File: src/rtl/rtc_read_sequencer_pkg.sv
`default_nettype none
// ============================================================================
// rtc_read_sequencer_pkg
// Shared state encoding, RTC register map and default multiplexed-bus timing.
// Revision: 1.0
// ============================================================================
package rtc_read_sequencer_pkg;

  typedef enum logic [2:0] {
    ST_INIT_WAIT = 3'd0,
    ST_IDLE      = 3'd1,
    ST_ADDR      = 3'd2,
    ST_TURN      = 3'd3,
    ST_READ      = 3'd4,
    ST_REC       = 3'd5
  } state_t;

  localparam logic [7:0] c_addr_seg  = 8'h21;
  localparam logic [7:0] c_addr_min  = 8'h22;
  localparam logic [7:0] c_addr_hora = 8'h23;

  // Bus timing shared with the initialization stage so both masters agree.
  localparam int c_t_addr = 4;
  localparam int c_t_turn = 2;
  localparam int c_t_rd   = 6;
  localparam int c_t_rec  = 4;
  localparam int c_period = 50000;

  function automatic int max4(input int a, input int b, input int c, input int d);
    int m;
    m = a;
    if (b > m) m = b;
    if (c > m) m = c;
    if (d > m) m = d;
    return m;
  endfunction

  function automatic logic [7:0] reg_addr(input logic [1:0] idx, input logic [7:0] a0,
                                          input logic [7:0] a1, input logic [7:0] a2);
    case (idx)
      2'd0:    return a0;
      2'd1:    return a1;
      default: return a2;
    endcase
  endfunction

endpackage
`default_nettype wire

File: src/rtl/rtc_phase_timer.sv
`default_nettype none
// ============================================================================
// rtc_phase_timer
// Loadable free-running down-counter with a terminal-count (zero) flag.
// Revision: 1.0
// ============================================================================
module rtc_phase_timer #(
  parameter int WIDTH = 4
) (
  input  logic             clk,
  input  logic             rst,
  input  logic             i_load,
  input  logic [WIDTH-1:0] i_load_val,
  output logic             o_tc
);

  logic [WIDTH-1:0] r_count;

  always_ff @(posedge clk or posedge rst) begin
    if (rst) begin
      r_count <= '0;
    end else if (i_load) begin
      r_count <= i_load_val;
    end else begin
      r_count <= r_count - 1'b1;
    end
  end

  assign o_tc = (r_count == '0);

endmodule
`default_nettype wire

File: src/rtl/rtc_read_sequencer.sv
`default_nettype none
// ============================================================================
// rtc_read_sequencer
// Waits for RTC init, then periodically reads seconds/minutes/hours over the bus.
// Revision: 1.0
// ============================================================================
module rtc_read_sequencer
  import rtc_read_sequencer_pkg::*;
#(
  parameter int         T_ADDR    = c_t_addr,
  parameter int         T_TURN    = c_t_turn,
  parameter int         T_RD      = c_t_rd,
  parameter int         T_REC     = c_t_rec,
  parameter int         PERIOD    = c_period,
  parameter logic [7:0] ADDR_SEG  = c_addr_seg,
  parameter logic [7:0] ADDR_MIN  = c_addr_min,
  parameter logic [7:0] ADDR_HORA = c_addr_hora
) (
  input  logic       clk,
  input  logic       reset,
  input  logic       init_done,
  output logic       init_en,
  output logic       bus_owner,
  input  logic [7:0] ad_in,
  output logic [7:0] ad_out,
  output logic       ad_oe,
  output logic       AD,
  output logic       CS,
  output logic       RD,
  output logic       WR,
  output logic [7:0] seg,
  output logic [7:0] min,
  output logic [7:0] hora,
  output logic       data_valid
);

  localparam int c_ph_w  = $clog2(max4(T_ADDR, T_TURN, T_RD, T_REC) + 1);
  localparam int c_per_w = $clog2(PERIOD);

  localparam logic [c_ph_w-1:0]  c_ld_addr   = c_ph_w'(T_ADDR - 1);
  localparam logic [c_ph_w-1:0]  c_ld_turn   = c_ph_w'(T_TURN - 1);
  localparam logic [c_ph_w-1:0]  c_ld_rd     = c_ph_w'(T_RD - 1);
  localparam logic [c_ph_w-1:0]  c_ld_rec    = c_ph_w'(T_REC - 1);
  localparam logic [c_per_w-1:0] c_ld_period = c_per_w'(PERIOD - 1);

  state_t              r_state;
  logic [1:0]          r_idx;
  logic                r_first;
  logic                w_ph_tc;
  logic                w_per_tc;
  logic                w_start;
  logic                w_ph_load;
  logic [c_ph_w-1:0]   w_ph_val;

  // A triple starts immediately after init, then every PERIOD cycles.
  assign w_start   = (r_state == ST_IDLE) && (r_first || w_per_tc);
  assign w_ph_load = w_start ||
                     (w_ph_tc && (r_state != ST_INIT_WAIT) && (r_state != ST_IDLE));

  // Load value is the duration of the phase being entered.
  always_comb begin
    w_ph_val = c_ld_addr;
    case (r_state)
      ST_ADDR: w_ph_val = c_ld_turn;
      ST_TURN: w_ph_val = c_ld_rd;
      ST_READ: w_ph_val = c_ld_rec;
      default: w_ph_val = c_ld_addr;
    endcase
  end

  rtc_phase_timer #(.WIDTH(c_ph_w)) u_phase_timer (
    .clk        (clk),
    .rst        (reset),
    .i_load     (w_ph_load),
    .i_load_val (w_ph_val),
    .o_tc       (w_ph_tc)
  );

  rtc_phase_timer #(.WIDTH(c_per_w)) u_period_timer (
    .clk        (clk),
    .rst        (reset),
    .i_load     (w_start),
    .i_load_val (c_ld_period),
    .o_tc       (w_per_tc)
  );

  always_ff @(posedge clk or posedge reset) begin
    if (reset) begin
      r_state    <= ST_INIT_WAIT;
      r_idx      <= 2'd0;
      r_first    <= 1'b0;
      init_en    <= 1'b0;
      bus_owner  <= 1'b0;
      ad_oe      <= 1'b0;
      ad_out     <= 8'h00;
      AD         <= 1'b1;
      CS         <= 1'b1;
      RD         <= 1'b1;
      WR         <= 1'b1;
      seg        <= 8'h00;
      min        <= 8'h00;
      hora       <= 8'h00;
      data_valid <= 1'b0;
    end else begin
      data_valid <= 1'b0;
      WR         <= 1'b1;
      case (r_state)
        ST_INIT_WAIT: begin
          if (init_done) begin
            init_en   <= 1'b0;
            bus_owner <= 1'b1;
            r_first   <= 1'b1;
            r_state   <= ST_IDLE;
          end else begin
            init_en <= 1'b1;
          end
        end
        ST_IDLE: begin
          if (w_start) begin
            r_first <= 1'b0;
            r_idx   <= 2'd0;
            CS      <= 1'b0;
            AD      <= 1'b0;
            ad_oe   <= 1'b1;
            ad_out  <= reg_addr(2'd0, ADDR_SEG, ADDR_MIN, ADDR_HORA);
            r_state <= ST_ADDR;
          end
        end
        ST_ADDR: begin
          if (w_ph_tc) begin
            AD      <= 1'b1;
            ad_oe   <= 1'b0;
            r_state <= ST_TURN;
          end
        end
        ST_TURN: begin
          if (w_ph_tc) begin
            RD      <= 1'b0;
            r_state <= ST_READ;
          end
        end
        ST_READ: begin
          if (w_ph_tc) begin
            RD <= 1'b1;
            CS <= 1'b1;
            case (r_idx)
              2'd0:    seg  <= ad_in;
              2'd1:    min  <= ad_in;
              default: hora <= ad_in;
            endcase
            r_state <= ST_REC;
          end
        end
        ST_REC: begin
          if (w_ph_tc) begin
            if (r_idx == 2'd2) begin
              data_valid <= 1'b1;
              r_state    <= ST_IDLE;
            end else begin
              r_idx   <= r_idx + 2'd1;
              CS      <= 1'b0;
              AD      <= 1'b0;
              ad_oe   <= 1'b1;
              ad_out  <= reg_addr(r_idx + 2'd1, ADDR_SEG, ADDR_MIN, ADDR_HORA);
              r_state <= ST_ADDR;
            end
          end
        end
        default: r_state <= ST_INIT_WAIT;
      endcase
    end
  end

endmodule
`default_nettype wire

File: config.mk
export PLATFORM = ihp-sg13g2
export DESIGN_NAME = rtc_read_sequencer
export DESIGN_NICKNAME = d
export VERILOG_FILES = /design/src/rtl/rtc_read_sequencer_pkg.sv /design/src/rtl/rtc_phase_timer.sv /design/src/rtl/rtc_read_sequencer.sv
export SDC_FILE = /design/constraint.sdc
export NUM_CORES = 1
export LEC_CHECK = 0
export ABC_AREA = 1
export BUFFER_PORTS_ARGS = -buffer_cell sg13g2_buf_4
export CAP_MARGIN = 10
export CORE_MARGIN = 20
export CORE_UTILIZATION = 43
export CTS_CLUSTER_DIAMETER = 120
export DETAILED_ROUTE_END_ITERATION = 8
export GPL_TIMING_DRIVEN = 0
export PLACE_DENSITY_LB_ADDON = 0.08
export SLEW_MARGIN = 15
export SYNTH_ARGS = -nofsm -noshare
export SYNTH_HDL_FRONTEND = slang
export SYNTH_HIERARCHICAL = 1
export SYNTH_SLANG_ARGS = --single-unit
File: constraint.sdc
create_clock -name clk -period 1.7 [get_ports clk]
set_clock_uncertainty 0.1 [all_clocks]
set_input_delay 0.17 -clock clk [delete_from_list [all_inputs] [get_ports clk]]
set_output_delay 0.17 -clock clk [all_outputs]
set_load 0.02 [all_outputs]
==> reports/qor.yml, run 1 <==
timing:
  hold_violations: 0
  slew_headroom_pct: 89.2
  fin_crit_ns: 1.66
  slew_violations: 0
  fmax_mhz: 601
  whs_ns: 0.0208
  setup_viol: 0
  fanout_violations: 1
  rsz0062_at_grt: "yes"
  fin_crit_sh_pct: 97.9
  tightestPinTransition_ns: 0.270
floorplanning:
  die_y_um: 149
  rows: 28
  die_w_um: 149
  die_area_mm2: 0.0223
  core_area_mm2: 0.0115
  initial_utilization_pct: 44.5
  io_pins: 51
  n_tap_cell: 0
synthesis:
  synth_area_mm2: 0.00513
  synth_comb_area_leader: "simple AND/OR/NAND/NOR gates"
  syn_avg_cell_area_um2: 15.9
  synthDistinctLibCells: 27
  synth-simple-area-share_pct: 20.5
  synth_mux_area_share_pct: 0
  synth_xor_area_share_pct: 0.848
  yosysWarnings: 5
  yosysSeqAreaShare_pct: 56.3
  syn_inst: 322
  synth-seq-cells: 59
  synth-compound-area-share_pct: 11.6
final_layout:
  syn_to_final_growth_pct: 34.7
  num_antenna_cells: 0
  nets: 466
  drive_gt1_share_pct: 24.2
  n_fill_cell: 644
detailed_routing:
  drt-wirelength-per-cell_um: 20.5
  drc: 0
  drtIter0Drc: 121
  first_pass_iters: 4
  ant_nets: 0
  via_count: 2333
  routed_wirelength_um: 9380
  routed_via_density: 5.09
clock_network:
  clock_path_buffers: 2
  h-tree-depth: 4
  ctsRootBufferMaster: "buf_4"
  cts_buffers: 17
  cts.sinks: 59
  cts_tree: "done"
  clk_latency_ns: 0.33
  clk_pin_slew_worst_paths_ns: 0.03
run_status:
  status: "finished, violations left"
  violations: "max-fanout violations"
power:
  power_density_mw_per_mm2: 762
  p_leak_nw: 334
  p_total_w: 0.00527
  ir_drop_mv: 5.80
place:
  globalplace.congestion: 0.523
  portBuffers: 44
  hpwl_um: 6800
global_route:
  grt_use_total_pct: 6.26
  antenna_found_initial: 0
  grt_overflow: 0
  first_global_vias: 2532
  grt_pass1_wl_um: 15500
  grt_max_degree: 17
setup_path:
  cp_max_fo: 8
  critPathMaxStageDelay_ns: 0.19
  crit_type: "flop to flop"
  cp_common_cell: "nand3_1"
  required_ns: 1.80
  reg2reg_slack_ns: 0.04
  end_kind: "flop"
  cpMaxStageDelayCell: "dfrbpq_2"
  critPathTopFamily: "simple AND/OR/NAND/NOR gates"
  critPathBufInv: 2
  crit_chain: "nor2_2, nand3_1, nor3_2, nand3_1, nor3_2, nand3_1, inv_1, nor2_2, nand3_1, nand2_2, nor2_2, buf_8, nand2_2, o21ai_1"
  start_kind: "flop"
  cp.arrival_ns: 1.76
flow_run:
  max_cap_viol_count: 0
hold_path:
  holdCritPathClass: "primary input to flop"
==> placed cells by master, fill, tap and decap left out, types with 2 or more instances in the layout <==
cell type	n
inv_1	54
dlygate4sd3_1	9
tielo	12
nand2b_1	4
a21o_1	6
dfrbpq_1	57
inv_4	2
nor2_1	21
nor3_2	2
buf_4	49
dfrbpq_2	2
xnor2_1	3
a22oi_1	5
a21oi_2	2
buf_8	22
nand2_1	56
buf_16	2
tiehi	11
nand2_2	14
nor2_2	12
nand3_1	14
o21ai_1	33
nor3_1	2
buf_1	42
a21oi_1	16
==> cell type report <==
type / count / area (µm²) / share of cell area [%]
plain buffers: 15 / 263 / 3.80
tie cells: 23 / 167 / 2.41
inverters: 52 / 296 / 4.28
clock buffers: 17 / 392 / 5.67
flip-flops and latches: 59 / 2890 / 41.9
repair buffers: 93 / 1130 / 16.3
clock inverters: 5 / 27.2 / 0.394
multi-input cells: 194 / 1750 / 25.3
==> metrics by stage <==
stage	setup TNS, ns	util (%)	instance area, µm²	cells	setup WS [ns]
3_5_place_dp	-10.26	52.3	6040	402	-0.502
3_3_place_gp	-6.99	51.4	5930	387	-0.299
4_1_cts	-0.00365	59.6	6870	458	-0.00365
5_1_grt	-3.54	60.0	6910	458	-0.147
2_1_floorplan	0	-	5290	343	0.00450
6_report	0	60.0	6910	458	0.0361
==> cells by family (layout without fill, tap and decap cells) <==
group                  count (synthesis)  count (layout)
other                                  2              23
buffers and inverters                 67             182
flip-flops                            59              59
XOR/XNOR                               3               3
AO/OA/AOI/OAI                         62              62
AND/OR/NAND/NOR                      129             129
==> power by group <==
group	total [W]	switching [W]	internal, W
registers	0.00259	0.000170	0.00242
logic	0.00157	0.000826	0.000743
clock network	0.00111	0.000395	0.000716
total	0.00527	0.00139	0.00388
==> per-layer routing <==
metal   track usage, %  vias to the layer above  part of all wire, %  routed length [µm]
Metal1               -                     1303                    -                   -
Metal2            15.3                     1004                   54                5070
Metal3            10.4                       26                   45                4210
Metal4               0                        0                  1.1                 101
Metal5               0                        -                    0                   0
==> registers in the layout, indices dropped and copies added (netlist names) <==
name                    cells
seg                         8
r_idx                       2
r_state                     3
init_en                     1
u_phase_timer/r_count       3
AD                          1
CS                          1
hora                        8
ad_oe                       1
bus_owner                   1
u_period_timer/r_count     16
ad_out                      3
data_valid                  1
min                         8
r_first                     1
RD                          1
==> Yosys cell counts, drive strengths merged <==
master  number  area share [%]
nand3       14             2.5
a21oi       18             3.2
o21ai       33             5.8
nor3         4            0.99
a21o         6             1.5
nor2        33             5.2
tielo        1            0.14
or2          2            0.39
inv         52             5.7
tiehi        1            0.14
nor2b        1            0.25
buf         15             4.8
xnor2        3            0.85
nand2b       4            0.71
a22oi        5             1.1
dfrbpq      59              56
nand2       70              10
nand3b       1            0.25
==> path summary, 6_finish.rpt <==
path,from,end,depth (start not counted)
max in group asynchronous,reset,min[4],7
min in group asynchronous,reset,u_period_timer/r_count[8],3
max,u_period_timer/r_count[1],r_idx[0],14
max reg2reg,u_period_timer/r_count[1],r_idx[0],14
min reg2reg,ad_out[5],ad_out[5],1
min,init_done,init_en,4
==> tightest hold or removal path: stages <==
cell,delay (ns)
buf_4,0.06
inv_1,0.04
nor2_1,0.07
a21oi_1,0.05
==> what timing repair did <==
| action | in CTS | in global routing |
|---|---|---|
| resized for setup | 19 | 11 |
| setup buffers | 25 | 3 |
| endpoints found under the setup margin | 30 | 30 |
| hold buffers | 9 | 0 |
| pin swaps | 9 | 7 |
| gates cloned | 0 | 0 |
| hold endpoints to repair | 28 | 0 |
Power figures use the tool's default switching activity.
==> inputs of run 2 (changes only) <==
CORE_ASPECT_RATIO = 0.5   (was default)
==> run 2 against run 1 <==
The flow finishes with violations (max-fanout violations, negative setup slack). Final cell count up 1.1%. Clock-buffer cell count did not move. First-iteration DRC count rose by 4.1%. Sequential power barely moved. Critical path type unchanged.
==> reports/qor.yml, run 2 (synthesized netlist as in run 1, its figures left out) <==
clock_network:
  ctsRootBufferMaster: "buf_8"
  clk_latency_ns: 0.29  # -0.04 ns
  cts.sinks: 59  # unchanged
  h-tree-depth: 4  # unchanged
  cts_tree: "done"
  clk_pin_slew_worst_paths_ns: 0.03  # about the same
  cts_buffers: 17  # unchanged
  clock_path_buffers: 2  # unchanged
power:
  p_leak_nw: 297  # -11%
  swShare_pct: 25.1  # -1.3 points
  power_density_mw_per_mm2: 836  # +9.7%
  seqPwrFrac_pct: 41.2  # -7.9 points
  p_int_w: 0.00471  # +22%
  p_comb_share_pct: 28.0  # -1.8 points
  p_clk_share_pct: 30.8  # +9.7 points
  ir_drop_mv: 6.06  # +4.4%
  p_switching_w: 0.00158  # +13%
detailed_routing:
  drtIter0Drc: 126  # +4.1%
  routed_via_density: 5.25  # +3.0%
  drc: 0  # unchanged
  routed_wirelength_um: 9940  # +6.0%
  first_pass_iters: 4  # unchanged
  ant_nets: 0  # unchanged
  via_count: 2429  # +4.1%
  drt-wirelength-per-cell_um: 21.5  # +4.8%
global_route:
  grt_max_degree: 17  # unchanged
  grt_use_total_pct: 6.00  # -0.26 points
  first_global_vias: 2550  # +0.71%
  grt_pass1_wl_um: 15700  # +1.7%
  grt_overflow: 0  # unchanged
  antenna_found_initial: 0  # unchanged
run_status:
  violations: "max-fanout violations, negative setup slack"
  status: "finished, violations left"
timing:
  fmax_mhz: 574  # -4.5%
  whs_ns: 0.0357  # +0.0149 ns
  timing.final.ws_setup_ns: -0.0430  # -0.0791 ns
  tightestPinTransition_ns: 0.264  # -0.00565 ns
  fanout_violations: 1  # unchanged
  slew_headroom_pct: 89.5  # +0.23 points
  fin_setup_tns_ns: -0.0834  # -0.0834 ns
  hold_violations: 0  # unchanged
  fin_crit_ns: 1.74  # +0.0791 ns
  rsz0062_at_grt: "yes"
  setup_viol: 6  # +6
  fin_crit_sh_pct: 103  # +4.7 points
  slew_violations: 0  # unchanged
floorplanning:
  die_y_um: 117  # -21%
  die_area_mm2: 0.0228  # +2.4%
  io_pins: 51  # unchanged
  die_w_um: 195  # +30%
  initial_utilization_pct: 46.4  # +1.9 points
  rows: 19  # -32%
  core_area_mm2: 0.0111  # -4.0%
  n_tap_cell: 0  # unchanged
final_layout:
  n_fill_cell: 511  # -21%
  layout_common_cells: "57 x dfrbpq_1, 56 x nand2_1, 54 x inv_1, 47 x buf_4, 44 x buf_1"
  regMostFlops: "u_period_timer/r_count"
  syn_to_final_growth_pct: 46.6
  nets: 471  # +1.1%
  final_common_cell: "dfrbpq_1"
  largest_reg_flops: 16  # unchanged
  drive_gt1_share_pct: 27.0  # +2.8 points
  num_antenna_cells: 0  # unchanged
setup_path:
  critPathMaxStageDelay_ns: 0.18  # about the same
  crit_chain: "nor2_2, nand3_1, nor3_2, nand3_1, nor3_2, nand3_1, inv_1, nor2_2, nor2_2, buf_8, buf_16, buf_16, nor2_2, a22oi_1"
  cp_common_cell: "nor2_2"
  cp.arrival_ns: 1.80  # +0.04 ns
  end_kind: "flop"
  crit_type: "flop to flop"
  cpMaxStageDelayCell: "dfrbpq_2"
  start_kind: "flop"
  critPathTopFamily: "simple AND/OR/NAND/NOR gates"
  cp_max_fo: 8  # unchanged
  critPathBufInv: 4  # +2
  required_ns: 1.75  # -0.05 ns
place:
  hpwl_um: 6820  # +0.30%
  globalplace.congestion: 0.527  # +0.61%
  portBuffers: 44  # unchanged
hold_path:
  holdCritPathClass: "primary input to async pin"
flow_run:
  max_cap_viol_count: 0  # unchanged
-- run 2: changes by cell type in the layout (fill, tap and decap cells not counted), sizes merged --
cell         previous run  this run
buf                   116       122
dlygate4sd3             9         8
-- run 2: cell type report --
| class | instances | area (µm²) | area share, % |
|---|---|---|---|
| Clock inverter | 5 | 27.2 | 0.362 |
| Sequential cell | 59 | 2890 | 38.4 |
| Inverter | 52 | 307 | 4.07 |
| Timing Repair Buffer | 98 | 1270 | 16.9 |
| Multi-Input combinational cell | 194 | 1800 | 23.9 |
| Tie cell | 23 | 167 | 2.22 |
| Buffer | 15 | 316 | 4.19 |
| Clock buffer | 17 | 749 | 9.95 |
-- run 2: layer usage --
| layer | up-vias | global-route usage (%) | wire (µm) |
|---|---|---|---|
| Metal1 | 1308 | - | - |
| Metal2 | 1089 | 15.2 | 5540 |
| Metal3 | 32 | 9.53 | 4230 |
| Metal4 | 0 | 0 | 177 |
| Metal5 | - | 0 | 0 |
-- run 2: final timing paths --
path | start | end | slack [ns] | cells past startpoint
worst max-delay path | u_period_timer/r_count[0] | u_period_timer/r_count[9] | -0.04 | 14
worst min-delay path | reset | u_phase_timer/r_count[1] | 0.04 | 2
worst max register to register | u_period_timer/r_count[0] | u_period_timer/r_count[9] | -0.04 | 14
worst min register to register | seg[3] | seg[3] | 0.19 | 2
max in group asynchronous | reset | ad_out[0] | 0.98 | 4
min in group clk | init_done | init_en | 0.04 | 4
-- run 2: worst register-to-register path, stage by stage (launching register included) --
cell	delay (ns)
dfrbpq_2	0.18
nor2_2	0.08
nand3_1	0.15
nor3_2	0.12
nand3_1	0.18
nor3_2	0.11
nand3_1	0.12
inv_1	0.06
nor2_2	0.05
nor2_2	0.08
buf_8	0.11
buf_16	0.08
buf_16	0.07
nor2_2	0.03
a22oi_1	0.09
-- run 2: per-stage QoR --
step / setup WS, ns / util (%) / std cells / total power, W / area (µm²)
3_5_place_dp: -0.489 / 54.6 / 403 / 0.00391 / 6040
5_1_grt: -0.228 / 68.0 / 463 / 0.00659 / 7530
4_1_cts: 0.00319 / 65.3 / 461 / 0.00604 / 7220
6_report: -0.0430 / 68.0 / 463 / 0.00629 / 7530
2_1_floorplan: 0.00450 / - / 343 / 0.00348 / 5290
3_3_place_gp: -0.271 / 53.6 / 387 / 0.00385 / 5930
-- run 2: timing repair --
item                                   in CTS  in global routing
resized for setup                          14                 40
setup endpoints to repair                  30                 30
setup buffers                              29                  7
hold buffers                                8                  0
endpoints found under the hold margin      22                  0
pin swaps                                   9                 16
-- run 2: power by group through the flow --
stage / Combinational [W] / Sequential (W) / Clock [W]
after floorplan: 0.000840 / 0.00264 / 0
after global placement: 0.00126 / 0.00259 / 0
after detailed placement: 0.00132 / 0.00260 / 0
after CTS: 0.00148 / 0.00259 / 0.00197
after global routing: 0.00193 / 0.00263 / 0.00203
final: 0.00176 / 0.00259 / 0.00194
==> inputs of run 3 (changes only) <==
RECOVER_POWER = 25   (was default)
==> run 3 against run 2 <==
The flow still finishes with violations (max-fanout violations, negative setup slack). Hold slack hardly changed. Flip-flop and latch count stayed put. Sequential power hardly changed. Clock-buffer cell count stayed put. Global-route usage stayed put. Final cell count stayed put. Power hardly changed. Register-to-register slack hardly changed. Combinational power hardly changed. Via count hardly changed. Critical endpoint unchanged.
==> reports/qor.yml, run 3 (synthesized netlist as in run 1, its figures left out) <==
place:
  globalplace.congestion: 0.527  # unchanged
  hpwl_um: 6820  # unchanged
  portBuffers: 44  # unchanged
  dp_slack_ns: -0.489  # unchanged
final_layout:
  num_antenna_cells: 0  # unchanged
  syn_to_final_growth_pct: 46.5  # about the same
  regMostFlops: "u_period_timer/r_count"
  final_util_pct: 68.0  # about the same
  largest_reg_flops: 16  # unchanged
  final_common_cell: "dfrbpq_1"
  nets: 471  # unchanged
  drive_gt1_share_pct: 26.8  # -0.22 points
  layout_common_cells: "57 x dfrbpq_1, 56 x nand2_1, 54 x inv_1, 46 x buf_4, 45 x buf_1"
timing:
  fin_crit_ns: 1.74  # -0.000000700 ns
  fmax_mhz: 574  # unchanged
  tightestPinTransition_ns: 0.264  # unchanged
  hold_violations: 0  # unchanged
  setup_viol: 6  # unchanged
  slew_headroom_pct: 89.5  # unchanged
  fanout_violations: 1  # unchanged
  fin_crit_sh_pct: 103  # about the same
  slew_violations: 0  # unchanged
  timing.final.ws_setup_ns: -0.0430  # +0.000000700 ns
  rsz0062_at_grt: "yes"
setup_path:
  crit_type: "flop to flop"
  cp_common_cell: "nor2_2"
  critPathMaxStageDelay_ns: 0.18  # about the same
  required_ns: 1.75  # about the same
  ff2ff_path_depth: 14  # unchanged
  cp_max_fo: 8  # unchanged
  cp.arrival_ns: 1.80  # about the same
  reg2reg_slack_ns: -0.04  # about the same
  start_kind: "flop"
  timing.rr.start: "u_period_timer/r_count[0]"
  timing.rr.end: "u_period_timer/r_count[9]"
  cpMaxStageDelayCell: "dfrbpq_2"
  end_kind: "flop"
  crit_chain: "nor2_2, nand3_1, nor3_2, nand3_1, nor3_2, nand3_1, inv_1, nor2_2, nor2_2, buf_8, buf_16, buf_16, nor2_2, a22oi_1"
floorplanning:
  die_y_um: 117  # unchanged
  core_area_mm2: 0.0111  # unchanged
  n_tap_cell: 0  # unchanged
  rows: 19  # unchanged
  die_w_um: 195  # unchanged
  io_pins: 51  # unchanged
  initial_utilization_pct: 46.4  # unchanged
  die_area_mm2: 0.0228  # unchanged
hold_path:
  hold_end: "init_en"
  holdCritPathClass: "primary input to flop"
  hp-start: "init_done"
  hold-path-cell-count: 4
flow_run:
  max_cap_viol_count: 0  # unchanged
clock_network:
  clock_path_buffers: 2  # unchanged
  cts_tree: "done"
  cts.sinks: 59  # unchanged
  ctsRootBufferMaster: "buf_8"
  clk_latency_ns: 0.29  # about the same
  h-tree-depth: 4  # unchanged
  clk_pin_slew_worst_paths_ns: 0.03  # about the same
  cts_buffers: 17  # unchanged
detailed_routing:
  ant_nets: 0  # unchanged
  routed_via_density: 5.25  # about the same
  via_count: 2430  # +0.041%
  drc: 0  # unchanged
  drtIter0Drc: 126  # unchanged
  routed_wirelength_um: 9940  # unchanged
  first_pass_iters: 4  # unchanged
  drt-wirelength-per-cell_um: 21.5  # unchanged
global_route:
  grt_overflow: 0  # unchanged
  grt_use_total_pct: 6.00  # unchanged
  grt_pass1_wl_um: 15700  # unchanged
  antenna_found_initial: 0  # unchanged
  grt_max_degree: 17  # unchanged
  first_global_vias: 2550  # unchanged
power:
  power_density_mw_per_mm2: 836  # about the same
  ir_drop_mv: 6.06  # about the same
  p_total_w: 0.00629  # about the same
  p_leak_nw: 297  # about the same
run_status:
  violations: "max-fanout violations, negative setup slack"
  status: "finished, violations left"
## run 3: where the power goes
part | switching, W | internal, W | total, W
Combinational | 0.000879 | 0.000878 | 0.00176
Clock | 0.000526 | 0.00141 | 0.00194
Sequential | 0.000173 | 0.00242 | 0.00259
Total | 0.00158 | 0.00471 | 0.00629
## run 3: per-layer routing
metal	vias to the layer above	part of all wire (%)	wire length (µm)	track usage, %
Metal5	-	0	0	0
Metal4	0	2.0	196	0
Metal3	34	42	4210	9.53
Metal2	1089	56	5530	15.2
Metal1	1307	-	-	-
## run 3: cell type report
type                    count  area [µm²]
fillers                   512        3550
multi-input cells         194        1800
plain buffers              15         316
clock buffers              17         749
inverters                  52         307
repair buffers             98        1260
clock inverters             5        27.2
flip-flops and latches     59        2890
tie cells                  23         167
## run 3: per-stage QoR
step	setup TNS [ns]	instances	cell area (µm²)	hold slack, ns
finish	-0.0834	463	7520	0.0358
global route	-4.83	463	7520	0.0377
CTS	0	461	7220	0.0258
detailed placement	-10.12	403	6040	0.185
global placement	-6.27	387	5930	0.179
floorplan	0	343	5290	0.166
## run 3: critical path, delay by kind of cell, from the launching register on
family | cells | cell delay [ns]
compound gates | 1 | 0.09
buf+inv | 4 | 0.32
flops | 1 | 0.18
simple gates | 9 | 0.92
## run 3: what timing repair did
action                     in CTS  in global routing
setup buffers                  29                  7
pin swaps                       9                 16
hold endpoints to repair       22                  0
hold buffers                    8                  0
gates resized for setup        14                 40
setup endpoints to repair      30                 30
## run 3: worst max-delay path by stage
stage | from | to
3_3_place_gp | u_period_timer/r_count[0] | u_period_timer/r_count[6]
2_1_floorplan | u_period_timer/r_count[0] | u_period_timer/r_count[6]
6_report | u_period_timer/r_count[0] | u_period_timer/r_count[9]
4_1_cts | u_period_timer/r_count[1] | u_period_timer/r_count[7]
5_1_grt | u_period_timer/r_count[0] | u_period_timer/r_count[9]
3_5_place_dp | u_period_timer/r_count[0] | u_period_timer/r_count[13]
